==> src/rtl/store_align_unit.sv <==
`default_nettype none
// =============================================================================
// store_align_unit : places right-aligned store data onto the memory bus lanes,
// splitting or rejecting stores that cross a bus word.            Rev 1.0
// =============================================================================
module store_align_unit #(
  parameter int DATA_W           = 64,
  parameter int ADDR_W           = 64,
  parameter bit SPLIT_MISALIGNED = 1'b1
) (
  input  logic                clk,
  input  logic                rst,
  input  logic                req_valid,
  output logic                req_ready,
  input  logic [ADDR_W-1:0]   req_addr,
  input  logic [2:0]          req_memop,
  input  logic [63:0]         req_wdata,
  output logic                mem_valid,
  input  logic                mem_ready,
  output logic [ADDR_W-1:0]   mem_addr,
  output logic [DATA_W-1:0]   mem_wdata,
  output logic [DATA_W/8-1:0] mem_wmask,
  output logic                done,
  output logic                err
);

  localparam int NB     = DATA_W / 8;
  localparam int LOG_NB = $clog2(NB);
  localparam int W2     = 2 * DATA_W;
  localparam int M2     = 2 * NB;

  localparam logic [2:0] MEM_B = 3'd0;
  localparam logic [2:0] MEM_H = 3'd1;
  localparam logic [2:0] MEM_W = 3'd2;
  localparam logic [2:0] MEM_D = 3'd3;

  typedef enum logic [1:0] {
    IDLE = 2'd0,
    LOW  = 2'd1,
    HIGH = 2'd2
  } state_t;

  state_t            state_q, state_d;
  logic [ADDR_W-1:0] addr_q, addr_d;
  logic [W2-1:0]     wdata_q, wdata_d;
  logic [M2-1:0]     wmask_q, wmask_d;
  logic              cross_q, cross_d;
  logic              done_q, done_d;
  logic              err_q, err_d;

  logic [3:0]        req_size;
  logic [LOG_NB-1:0] req_off;
  logic [63:0]       req_trunc;
  logic [W2-1:0]     req_shift;
  logic [M2-1:0]     req_mask;
  logic [4:0]        req_end;
  logic              req_cross;
  logic              req_bad;

  always_comb begin : decode
    req_size  = 4'd0;
    req_trunc = '0;
    case (req_memop)
      MEM_B:   req_size = 4'd1;
      MEM_H:   req_size = 4'd2;
      MEM_W:   req_size = 4'd4;
      MEM_D:   req_size = 4'd8;
      default: req_size = 4'd0;
    endcase
    req_off = req_addr[LOG_NB-1:0];
    for (int i = 0; i < 8; i++) begin
      req_trunc[i*8 +: 8] = (4'(i) < req_size) ? req_wdata[i*8 +: 8] : 8'h00;
    end
    // Double-width lanes: bytes spilling past the bus word land in the upper half.
    req_shift = W2'(req_trunc) << {req_off, 3'b000};
    req_mask  = M2'(((16'd1 << req_size) - 16'd1) << req_off);
    req_end   = 5'(req_off) + 5'(req_size);
    req_cross = req_end > 5'(NB);
    req_bad   = (req_size == 4'd0) || (req_size > 4'(NB)) ||
                (req_cross && !SPLIT_MISALIGNED);
  end

  always_comb begin : next_state
    state_d = state_q;
    addr_d  = addr_q;
    wdata_d = wdata_q;
    wmask_d = wmask_q;
    cross_d = cross_q;
    done_d  = 1'b0;
    err_d   = 1'b0;
    case (state_q)
      IDLE: begin
        if (req_valid) begin
          if (req_bad) begin
            err_d = 1'b1;
          end else begin
            state_d = LOW;
            addr_d  = {req_addr[ADDR_W-1:LOG_NB], {LOG_NB{1'b0}}};
            wdata_d = req_shift;
            wmask_d = req_mask;
            cross_d = req_cross;
          end
        end
      end
      LOW: begin
        if (mem_ready) begin
          if (cross_q) begin
            state_d = HIGH;
          end else begin
            state_d = IDLE;
            done_d  = 1'b1;
          end
        end
      end
      HIGH: begin
        if (mem_ready) begin
          state_d = IDLE;
          done_d  = 1'b1;
        end
      end
      default: state_d = IDLE;
    endcase
  end

  always_ff @(posedge clk or posedge rst) begin
    if (rst) begin
      state_q <= IDLE;
      addr_q  <= '0;
      wdata_q <= '0;
      wmask_q <= '0;
      cross_q <= 1'b0;
      done_q  <= 1'b0;
      err_q   <= 1'b0;
    end else begin
      state_q <= state_d;
      addr_q  <= addr_d;
      wdata_q <= wdata_d;
      wmask_q <= wmask_d;
      cross_q <= cross_d;
      done_q  <= done_d;
      err_q   <= err_d;
    end
  end

  always_comb begin : beat_out
    mem_valid = 1'b0;
    mem_addr  = '0;
    mem_wdata = '0;
    mem_wmask = '0;
    case (state_q)
      LOW: begin
        mem_valid = 1'b1;
        mem_addr  = addr_q;
        mem_wdata = wdata_q[DATA_W-1:0];
        mem_wmask = wmask_q[NB-1:0];
      end
      HIGH: begin
        mem_valid = 1'b1;
        mem_addr  = addr_q + ADDR_W'(NB);
        mem_wdata = wdata_q[W2-1:DATA_W];
        mem_wmask = wmask_q[M2-1:NB];
      end
      default: ;
    endcase
  end

  assign req_ready = (state_q == IDLE);
  assign done      = done_q;
  assign err       = err_q;

endmodule
`default_nettype wire

==> config.mk <==
export PLATFORM = asap7
export DESIGN_NAME = store_align_unit
export DESIGN_NICKNAME = d
export VERILOG_FILES = /design/src/rtl/store_align_unit.sv
export SDC_FILE = /design/constraint.sdc
export NUM_CORES = 1
export LEC_CHECK = 0
export BUFFER_PORTS_ARGS = -buffer_cell BUFx2_ASAP7_75t_R
export CAP_MARGIN = 20
export CORE_ASPECT_RATIO = 0.75
export CORE_MARGIN = 2.5
export CORE_UTILIZATION = 35
export CORNER = BC
export CTS_BUF_LIST = BUFx4_ASAP7_75t_R BUFx8_ASAP7_75t_R
export DETAILED_ROUTE_END_ITERATION = 12
export PLACE_DENSITY = 0.63
export SYNTH_ARGS = -nofsm -noshare
export SYNTH_HDL_FRONTEND = slang
export SYNTH_SLANG_ARGS = --single-unit
export TNS_END_PERCENT = 30
==> constraint.sdc <==
# times in ps, capacitances in fF
create_clock -name clk -period 600 [get_ports clk]
set_input_delay 60 -clock clk [delete_from_list [all_inputs] [get_ports clk]]
set_output_delay 60 -clock clk [all_outputs]
set_load 5 [all_outputs]
==> summary.txt, run 1 <==
Worst setup path
  • Most frequent cell on the critical path: INVx1
  • Crit path DAT: 379 ps
  • CP Launch Type: flop
  • Worst Path Buf+Inv: 4
  • CP max stage delay: 56 ps
  • Critical path's slowest cell: DFFASRHQNx1
  • Crit path required time: 540 ps
  • CP Capture Type: output pin
  • Crit-path cells: INVx1 > NAND2x2 > AND2x2 > INVx1 > BUFx3 > OA211x2 > AO21x1 > BUFx2
  • Cell family with most CP delay: buffers and inverters
  • Worst Path Max Fanout: 26
  • Critical setup path kind: reg2out

Finish
  • Layout Nets: 1850
  • Register Area: 75.82 µm²
  • Final Util: 41.57%
  • Fillers: 2705
  • Area Overhead vs Synth: 16.85%
  • Share of cells above drive strength 1: 33.74%
  • Antenna diode count: 0
  • Area taken by multi-input logic gates: 102.3 µm²

Drt
  • Detail Route M3 WL: 2829 µm
  • M4 routed WL: 1074 µm
  • DRC: 0
  • Pre-antenna DRT Iters: 4
  • DRT iter0 DRCs: 505
  • Top Layer Used: M5
  • Post-DR vias/cell: 8.732
  • M2 wire length: 2306 µm
  • DR vias: 16710
  • Antenna Nets Post-Route: 0
  • DR WL/cell: 3.462 µm
  • Routed Wire Length: 6627 µm

Floorplanning
  • DIE WIDTH: 32.04 µm
  • I/O pin cnt: 275
  • Initial Utilization: 35.58%
  • Die Y: 25.28 µm
  • Die Area: 810.0 µm²
  • Row cnt: 74
  • Core area: 539.5 µm²

Timing
  • RSZ-0062 raised after global routing: false
  • Post-route setup slack: 160.8 ps
  • Slew headroom: 13.55%
  • Final Max Tran Viols: 0
  • Worst Clk Skew: 4.565 ps
  • Tmin final: 439.2 ps
  • F_max: 2277 MHz
  • Setup Viol. Count Final: 0
  • Setup TNS: 0 ps
  • Worst Tran Pin Value: 276.6 ps
  • Final hold vios: 0
  • Crit share post-route: 73.20%

Clock tree
  • Post-CTS resize count: 0
  • Max Buffers Root-to-Sink: 2
  • TritonCTS clock tree: done
  • Skew-Pair Late Insertion Delay: 54 ps
  • Root Buffer: BUFx8
  • Num CTS Buffers: 17
  • Post-CTS setup buffers: 0
  • Hold_buf cts: 0
  • Htree depth: 4
  • CTS Sinks: 200
  • Clock-pin slew on the worst setup and hold paths: 26 ps

Yosys
  • Ys flop type: DFFASRHQNx1
  • Synth Cell Area: 191.9 µm²
  • Yosys cell types: 36
  • Mean Syn Cell Area: 0.1428 µm²
  • Flops & latches, synth: 200
  • Yosys top cell by area: DFFASRHQNx1
  • Top cells by area, synth: DFFASRHQNx1, OAI22x1, OA21x2, BUFx2, AND2x2
  • Ys async rst share: 100.0%
  • YS warnings: 1
  • Synth top area share: 39.50%
  • Syn Inst Count: 1344
  • Post-synthesis sequential area ratio: 39.50%

Place
  • Pre-CTS WS: 197.1 ps
  • Hpwl dp: 4961 µm
  • Gpl congestion: 0.6139
  • Port Buffers: 271

Global routing
  • Number of global-route vias before repair: 13960
  • GRT Util Overall: 9.430%
  • Largest net degree at the start of global routing: 86
  • Grt ovf: 0
  • First-pass GRT wire length: 9360 µm

Run status
  • Status: complete, no violations

Pwr
  • Lkg Pwr: 106.7 nW
  • VDD IR-drop max: 2.389 mV
  • Pwr/cell area: 7967 mW/mm²

Hold path
  • Hold WC Path Type: in2reg

Run
  • MaxCap Viol Count: 0
[stage by stage]
step                hold slack [ps]  instance area, µm²  instances  total power [mW]
floorplan                     38.47               200.7       1545             1.250
CTS                           12.51               224.3       1914             1.788
finish                        15.71               224.3       1914             1.787
detailed placement            40.07               217.6       1882             1.410
global placement              39.53               217.6       1882             1.407
global route                  12.25               224.3       1914             1.843
[flip-flops by register name, summed over array words and instances (netlist names)]
register	flops
wmask_q	15
wdata_q	120
addr_q	61
done	1
err	1
state_q	2
[worst register-to-register path, stage delays in order, from the launching register on]
cell and delay, ps:
DFFASRHQNx1 82, AND3x1 57, AND2x2 61, BUFx3 57
NAND2x1 81, OA222x2 48
[report_power, final]
group / switching, mW / leakage [nW] / internal (mW)
Combinational: 0.413 / 80.1 / 0.326
Sequential: 0.134 / 22.4 / 0.531
Clock: 0.224 / 4.15 / 0.159
[cell type report]
| type | count | share of cell area [%] |
|---|---|---|
| sequential | 200 | 33.81 |
| clock inverter | 14 | 1.560 |
| tap | 186 | 2.418 |
| clock buffer | 18 | 1.404 |
| tie | 203 | 3.959 |
| inverter | 90 | 1.775 |
| multi-input combinational | 918 | 45.62 |
| timing repair buffer | 285 | 9.459 |
[path summary, 6_finish.rpt]
path / start / end / slack [ps] / cells after the start
max: state_q[0]$_DFFE_PP0P_ / mem_addr[48] / 161 / 8
min: req_wdata[57] / wdata_q[113]$_DFFE_PP0P_ / 16 / 2
max reg2reg: state_q[1]$_DFFE_PP0P_ / wdata_q[62]$_DFFE_PP0P_ / 200 / 5
min reg2reg: wmask_q[9]$_DFFE_PP0P_ / wmask_q[9]$_DFFE_PP0P_ / 40 / 1
max in group asynchronous: rst / wdata_q[38]$_DFFE_PP0P_ / 422 / 3
min in group asynchronous: rst / addr_q[61]$_DFFE_PP0P_ / 21 / 2
[layout by cell type, fill, tap and decap left out, drive strengths merged, types with 53 or more instances in the layout]
cell         n
BUF        303
AO32        53
TIEHI      200
AND2        82
INV         95
NAND2       78
AND3        56
OA21        98
AO21        71
DFFASRHQN  200
OAI22       88
[kinds of logic (layout without fill, tap and decap cells)]
logic type / after synthesis / after routing / synth area share [%]
compound gates: 505 / 505 / 32.44
xor+xnor: 20 / 20 / 1.671
fa+ha+maj: 1 / 1 / 0.06837
buf+inv: 224 / 407 / 7.239
flops: 200 / 200 / 39.50
other cells: 2 / 203 / 0.04558
simple gates: 392 / 392 / 19.04
[synthesized netlist by cell type (43+ instances only)]
cell type / n
AO21x1: 71
OAI22x1: 88
NAND2x1: 78
AND3x1: 56
OR4x1: 46
BUFx2: 129
AO32x1: 53
OR3x1: 43
DFFASRHQNx1: 200
OA21x2: 98
AND2x2: 82
INVx1: 90
[routing by layer]
layer / global-route usage, % / vias to the layer above
M2: 21.06 / 9316
M7: 0 / -
M4: 5.588 / 264
M1: - / 5529
M6: 0 / 0
M3: 16.24 / 1604
M5: 3.875 / 0
Power figures use the tool's default switching activity.
==> run 2, diff against run 1 <==
--- a/config.mk
+++ b/config.mk
@@ -13,7 +13,7 @@
 export CORNER = BC
 export CTS_BUF_LIST = BUFx4_ASAP7_75t_R BUFx8_ASAP7_75t_R
 export DETAILED_ROUTE_END_ITERATION = 12
-export PLACE_DENSITY = 0.63
+export PLACE_DENSITY = 0.65
 export SYNTH_ARGS = -nofsm -noshare
 export SYNTH_HDL_FRONTEND = slang
 export SYNTH_SLANG_ARGS = --single-unit
==> constraint.sdc (replaced) <==
# times in ps, capacitances in fF
create_clock -name clk -period 400 [get_ports clk]
set_input_delay 40 -clock clk [delete_from_list [all_inputs] [get_ports clk]]
set_output_delay 40 -clock clk [all_outputs]
set_load 5 [all_outputs]
==> run 2 against run 1 <==
Net effect: combinational power up 54%; die area is the same; clock power increased by 48%; critical endpoint is now mem_addr[54]; setup slack lost 150 ps; routed wire length rose by 2.3%; utilization up 1.4 points; hold slack worse by 12 ps; via count grew 1.6%; clock skew fell by 1.1 ps; flip-flop and latch count stayed put.
==> summary.txt, run 2 (synthesis gave the netlist of run 1 again) <==
Global routing
  • First-pass GRT wire length: 9564 µm (+2.2%)
  • GRT Util Overall: 9.652% (+0.22 points)
  • Number of global-route vias before repair: 14560 (+4.3%)
  • Grt ovf: 0 (unchanged)
  • Largest net degree at the start of global routing: 73 (-15%)

Clock tree
  • Post-CTS setup buffers: 0 (unchanged)
  • TritonCTS clock tree: done
  • Max Buffers Root-to-Sink: 2 (unchanged)
  • CTS Sinks: 200 (unchanged)
  • Num CTS Buffers: 17 (unchanged)
  • Clock-pin slew on the worst setup and hold paths: 20 ps (-6 ps)
  • Skew-Pair Late Insertion Delay: 53 ps (about the same)
  • Root Buffer: BUFx8
  • Htree depth: 4 (unchanged)

Drt
  • DR WL/cell: 3.377 µm (-2.5%)
  • Pre-antenna DRT Iters: 6 (+2)
  • DRT iter0 DRCs: 584 (+16%)
  • DR vias: 16980 (+1.6%)
  • Antenna Nets Post-Route: 0 (unchanged)
  • DRC: 0 (unchanged)
  • Routed Wire Length: 6777 µm (+2.3%)
  • Post-DR vias/cell: 8.459 (-3.1%)

Pwr
  • Switch share: 43.08% (-0.062 points)
  • P_int: 1.534 mW (+51%)
  • Switching power: 1.161 mW (+51%)
  • Overall Power: 2.694 mW (+51%)
  • Combinational fraction of design power: 42.2% (+0.8 points)
  • Clock share of power: 21.0% (-0.4 points)
  • Lkg Pwr: 112.3 nW (+5.2%)
  • Pwr/cell area: 11620 mW/mm² (+46%)
  • Sequential share of power: 36.8% (-0.4 points)
  • VDD IR-drop max: 3.175 mV (+33%)

Finish
  • Share of cells above drive strength 1: 37.23% (+3.5 points)
  • Area Overhead vs Synth: 20.82%
  • Biggest regs: wdata_q x120, addr_q x61, wmask_q x15
  • Most common library cell in the layout ignoring fill and taps: BUFx2
  • Most flop-heavy register: wdata_q
  • Max reg flops: 120 (unchanged)
  • Layout Nets: 1943 (+5.0%)
  • Post-route cell area: 231.9 µm² (+3.4%)
  • Commonest cells after routing, fill and taps aside: BUFx2, DFFASRHQNx1, TIEHIx1
  • Antenna diode count: 0 (unchanged)

Worst setup path
  • Worst Path Max Fanout: 10 (-62%)
  • Reg2Reg Setup Slack: 89 ps (-111 ps)
  • Worst Path Buf+Inv: 1 (-3)
  • Critical setup path kind: reg2out
  • Crit-path cells: OR4x1 > OR5x1 > OR4x2 > OR5x1 > OA211x2 > BUFx2
  • CP Capture Type: output pin
  • CP Launch Type: flop
  • Crit path required time: 360 ps (-180 ps)
  • Cell family with most CP delay: simple AND/OR/NAND/NOR gates
  • Most frequent cell on the critical path: OR5x1
  • Crit path DAT: 347 ps (-32 ps)
  • CP max stage delay: 65 ps (+8 ps)
  • Critical path's slowest cell: DFFASRHQNx1

Timing
  • Worst Tran Pin Value: 182.0 ps (-94.60 ps)
  • Setup TNS: 0 ps (unchanged)
  • Tmin final: 386.7 ps
  • RSZ-0062 raised after global routing: false
  • Worst Clk Skew: 3.416 ps (-1.149 ps)
  • Slew headroom: 43.12% (+30 points)
  • Final Max Tran Viols: 0 (unchanged)
  • Post-route setup slack: 13.28 ps (-147.5 ps)
  • Final hold vios: 0 (unchanged)
  • Setup Viol. Count Final: 0 (unchanged)
  • F_max: 2586 MHz
  • Crit share post-route: 96.68%

Floorplanning
  • I/O pin cnt: 275 (unchanged)
  • Initial Utilization: 35.58% (unchanged)
  • Row cnt: 74 (unchanged)
  • Die Y: 25.28 µm (unchanged)
  • Core area: 539.5 µm² (unchanged)
  • Die Area: 810.0 µm² (unchanged)
  • DIE WIDTH: 32.04 µm (unchanged)

Place
  • Pre-CTS WS: 68.58 ps (-128.5 ps)
  • Gpl congestion: 0.6386 (+4.0%)
  • Port Buffers: 271 (unchanged)
  • Placed standard-cell area: 219.7 µm² (+0.94%)
  • Hpwl dp: 5093 µm (+2.7%)

Run status
  • Status: complete, no violations

Hold path
  • Hold WC Path Type: in2async

Run
  • MaxCap Viol Count: 0 (unchanged)
## run 2: power by group through the flow
stage / clock network [mW] / logic [mW] / registers [mW]
floorplan: 0 / 0.918 / 0.952
global placement: 0 / 1.11 / 1.00
detailed placement: 0 / 1.12 / 1.00
CTS: 0.573 / 1.14 / 0.989
global route: 0.597 / 1.18 / 1.00
finish: 0.567 / 1.14 / 0.991
## run 2: worst paths after layout
| kind | startpoint | to | cells past startpoint |
|---|---|---|---|
| worst min-delay path | rst | addr_q[44]$_DFFE_PP0P_ | 3 |
| max in group asynchronous | rst | wdata_q[59]$_DFFE_PP0P_ | 4 |
| min in group clk | req_wdata[3] | wdata_q[35]$_DFFE_PP0P_ | 2 |
| worst max-delay path | addr_q[23]$_DFFE_PP0P_ | mem_addr[54] | 6 |
| worst max register to register | state_q[1]$_DFFE_PP0P_ | addr_q[43]$_DFFE_PP0P_ | 7 |
| worst min register to register | wmask_q[9]$_DFFE_PP0P_ | wmask_q[9]$_DFFE_PP0P_ | 1 |
## run 2: timing repair
item	CTS	global route
endpoints found under the setup margin	0	2
endpoints found under the hold margin	76	0
hold buffers	73	0
gates resized for setup	0	2
## run 2: final cells by class
type                            instances  area (µm²)
Clock buffer                           18       3.076
Inverter                               90       3.995
Timing Repair Buffer                  378       28.58
Fill cell                            2736       307.6
Tie cell                              203       8.879
Multi-Input combinational cell        918       102.3
Clock inverter                         14       3.791
Tap cell                              186       5.424
Sequential cell                       200       75.82
## run 2: metal layers
layer  wire [µm]  GRT usage [%]  vias up
M1             -              -     5715
M2          2381          22.04     9355
M3          2867          16.63     1623
M4          1099          5.260      278
M5           414          3.905        6
M6            14              0        0
M7             0              0        -
## run 2: worst reg2reg max path: cells and delay by family (launching register included)
kind                   cells  stage delay [ps]
buffers and inverters      3               97
AO/OA/AOI/OAI              1               17
flip-flops                 1               66
AND/OR/NAND/NOR            3              118
## run 2: per-stage QoR
step / instances / utilization, % / hold WS [ps]
final: 2007 / 42.99 / 3.632
after global routing: 2007 / 42.99 / 0.1744
after CTS: 2007 / 42.98 / 0.4445
after detailed placement: 1902 / 40.72 / 39.74
after global placement: 1902 / 40.72 / 39.29
after floorplan: 1545 / - / 38.47
==> run 3, diff against run 2 <==
--- a/config.mk
+++ b/config.mk
@@ -7,13 +7,14 @@
 export LEC_CHECK = 0
 export BUFFER_PORTS_ARGS = -buffer_cell BUFx2_ASAP7_75t_R
 export CAP_MARGIN = 20
-export CORE_ASPECT_RATIO = 0.75
+export CORE_ASPECT_RATIO = 1.75
 export CORE_MARGIN = 2.5
 export CORE_UTILIZATION = 35
 export CORNER = BC
 export CTS_BUF_LIST = BUFx4_ASAP7_75t_R BUFx8_ASAP7_75t_R
 export DETAILED_ROUTE_END_ITERATION = 12
-export PLACE_DENSITY = 0.65
+export PLACE_DENSITY = 0.63
+export SETUP_SLACK_MARGIN = 30.0
 export SYNTH_ARGS = -nofsm -noshare
 export SYNTH_HDL_FRONTEND = slang
 export SYNTH_SLANG_ARGS = --single-unit
==> constraint.sdc (replaced) <==
# times in ps, capacitances in fF
create_clock -name clk -period 470 [get_ports clk]
set_input_delay 47 -clock clk [delete_from_list [all_inputs] [get_ports clk]]
set_output_delay 47 -clock clk [all_outputs]
set_load 5 [all_outputs]
==> run 3 against run 2 <==
Net effect: sequential power decreased by 15%; flip-flop and latch count stayed put; clock power shrank 18%; hold slack got worse by 0.42 ps; first-iteration DRC count fell by 23%; clock skew is 1.3 ps lower; total power fell by 16%; setup slack better by 44 ps; final cell count is 2.2% lower; utilization fell by 1.1 points; cell area decreased by 2.7%.
==> summary.txt, run 3 (synthesis gave the netlist of run 1 again) <==
Worst setup path
  • R2R depth: 5 (-2)
  • CP Launch Type: flop
  • Worst reg2reg startpoint: state_q[1]$_DFFE_PP0P_
  • CP max stage delay: 72 ps (+8 ps)
  • Crit path required time: 518 ps (+158 ps)
  • Worst Path Buf+Inv: 1 (unchanged)
  • Crit-path cells: AND3x1 > NAND2x2 > BUFx6f > AO32x1 > OR2x2
  • Crit path DAT: 460 ps (+114 ps)
  • Cell family with most CP delay: simple AND/OR/NAND/NOR gates
  • Critical path's slowest cell: DFFASRHQNx1
  • Critical setup path kind: reg2reg
  • End of the worst register-to-register path: wdata_q[78]$_DFFE_PP0P_
  • Reg2Reg Setup Slack: 58 ps (-32 ps)
  • Worst Path Max Fanout: 73 (+63)
  • CP Capture Type: flop

Place
  • Hpwl dp: 5110 µm (+0.33%)
  • Placed standard-cell area: 219.6 µm² (about the same)
  • Port Buffers: 271 (unchanged)
  • Gpl congestion: 0.5849 (-8.4%)
  • Dpl cells: 1929 (+1.4%)
  • Pre-CTS WS: 114.3 ps (+45.69 ps)

Run
  • MaxCap Viol Count: 0 (unchanged)

Timing
  • Min Hold Slack: 3.212 ps (-0.4199 ps)
  • RSZ-0062 raised after global routing: false
  • Tmin final: 412.4 ps
  • Post-route setup slack: 57.56 ps (+44.29 ps)
  • Setup Viol. Count Final: 0 (unchanged)
  • Final hold vios: 0 (unchanged)
  • Slew headroom: 17.33% (-26 points)
  • F_max: 2425 MHz
  • Final Max Tran Viols: 0 (unchanged)
  • Setup TNS: 0 ps (unchanged)
  • Worst Clk Skew: 2.128 ps (-1.288 ps)
  • Worst Tran Pin Value: 264.5 ps (+82.51 ps)
  • Crit share post-route: 87.75%

Hold path
  • Hold WC Path Type: in2async

Clock tree
  • Num CTS Buffers: 17 (unchanged)
  • Htree depth: 4 (unchanged)
  • Clock-pin slew on the worst setup and hold paths: 16 ps (-4 ps)
  • TritonCTS clock tree: done
  • Max Buffers Root-to-Sink: 2 (unchanged)
  • Skew-Pair Late Insertion Delay: 50 ps (-2 ps)
  • Post-CTS resize count: 0 (unchanged)
  • Post-CTS setup buffers: 0 (unchanged)
  • Hold_buf cts: 0 (-100%)
  • CTS Sinks: 200 (unchanged)
  • Root Buffer: BUFx8

Finish
  • Most flop-heavy register: wdata_q
  • Fillers: 2714 (-0.80%)
  • Final Util: 41.89% (-1.1 points)
  • Final non-filler cell total: 1962 (-2.2%)
  • Biggest regs: wdata_q x120, addr_q x61, wmask_q x15
  • Commonest cells after routing, fill and taps aside: BUFx2, DFFASRHQNx1, TIEHIx1
  • Most common library cell in the layout ignoring fill and taps: BUFx2
  • Max reg flops: 120 (unchanged)
  • Antenna diode count: 0 (unchanged)
  • Area Overhead vs Synth: 17.59%
  • Layout Nets: 1858 (-4.4%)
  • Share of cells above drive strength 1: 34.04% (-3.2 points)
  • Post-route cell area: 225.7 µm² (-2.7%)

Pwr
  • Clock share of power: 20.5% (-0.5 points)
  • Combinational fraction of design power: 42.0% (-0.2 points)
  • Pwr/cell area: 9989 mW/mm² (-14%)
  • Overall Power: 2.255 mW (-16%)
  • Switching power: 0.9640 mW (-17%)
  • VDD IR-drop max: 2.879 mV (-9.3%)
  • Lkg Pwr: 107.7 nW (-4.1%)
  • Sequential share of power: 37.5% (+0.7 points)
  • P_int: 1.290 mW (-16%)
  • Switch share: 42.76% (-0.32 points)

Drt
  • M2 wire length: 1984 µm (-17%)
  • DRT iter0 DRCs: 451 (-23%)
  • Antenna Nets Post-Route: 0 (unchanged)
  • Routed Wire Length: 6637 µm (-2.1%)
  • DRC: 0 (unchanged)
  • Pre-antenna DRT Iters: 4 (-2)
  • Post-DR vias/cell: 8.231 (-2.7%)
  • M4 routed WL: 975 µm (-11%)
  • DR vias: 16150 (-4.9%)
  • DR WL/cell: 3.383 µm (+0.18%)
  • Detail Route M3 WL: 3320 µm (+16%)

Global routing
  • Grt ovf: 0 (unchanged)
  • GRT Util Overall: 9.511% (-0.14 points)
  • Largest net degree at the start of global routing: 74 (+1.4%)
  • Number of global-route vias before repair: 14160 (-2.7%)
  • First-pass GRT wire length: 9496 µm (-0.71%)

Floorplanning
  • Row cnt: 113 (+53%)
  • Die Y: 35.98 µm (+42%)
  • I/O pin cnt: 275 (unchanged)
  • DIE WIDTH: 22.70 µm (-29%)
  • Initial Utilization: 35.63% (+0.047 points)
  • Core area: 538.7 µm² (-0.13%)
  • Die Area: 816.7 µm² (+0.83%)

Run status
  • Status: complete, no violations
## run 3: cell count changes in the layout (fill, tap and decap cells not counted), moves of 2 or more
cell | before | now
BUFx2 | 344 | 271
BUFx3 | 25 | 14
CKINVDCx6p67 | 7 | 3
BUFx6f | 9 | 7
INVx3 | 0 | 2
INVx5 | 2 | 4
OR4x1 | 44 | 46
OR4x2 | 2 | 0
## run 3: area by class of cell
type	count	area, µm²	share of cell area, %
timing repair buffer	293	22.32	9.890
multi-input combinational	918	102.3	45.33
sequential	200	75.82	33.59
inverter	90	3.980	1.764
tie	203	8.879	3.934
clock inverter	14	2.726	1.208
clock buffer	18	3.076	1.363
tap	226	6.590	2.920
## run 3: how the worst max path moves through the flow
stage / from / end / cells past startpoint
after CTS: addr_q[15]$_DFFE_PP0P_ / mem_addr[53] / 6
after floorplan: rst / addr_q[10]$_DFFE_PP0P_ / 1
after global placement: state_q[1]$_DFFE_PP0P_ / wdata_q[77]$_DFFE_PP0P_ / 5
final: state_q[1]$_DFFE_PP0P_ / wdata_q[78]$_DFFE_PP0P_ / 5
after global routing: addr_q[15]$_DFFE_PP0P_ / mem_addr[53] / 6
after detailed placement: state_q[1]$_DFFE_PP0P_ / wmask_q[9]$_DFFE_PP0P_ / 5
## run 3: power groups by stage
stage,logic (mW),registers [mW],clock network [mW]
finish,0.947,0.844,0.463
detailed placement,0.943,0.856,0
global placement,0.937,0.854,0
CTS,0.946,0.844,0.470
floorplan,0.781,0.814,0
global route,0.986,0.852,0.487
## run 3: per-layer routing
metal	part of all wire (%)	vias to the layer above	GRT usage, %
M6	0	0	0
M5	5.4	0	3.702
M7	0	-	0
M4	15	168	4.706
M2	30	9099	18.36
M3	50	1338	19.68
M1	-	5545	-
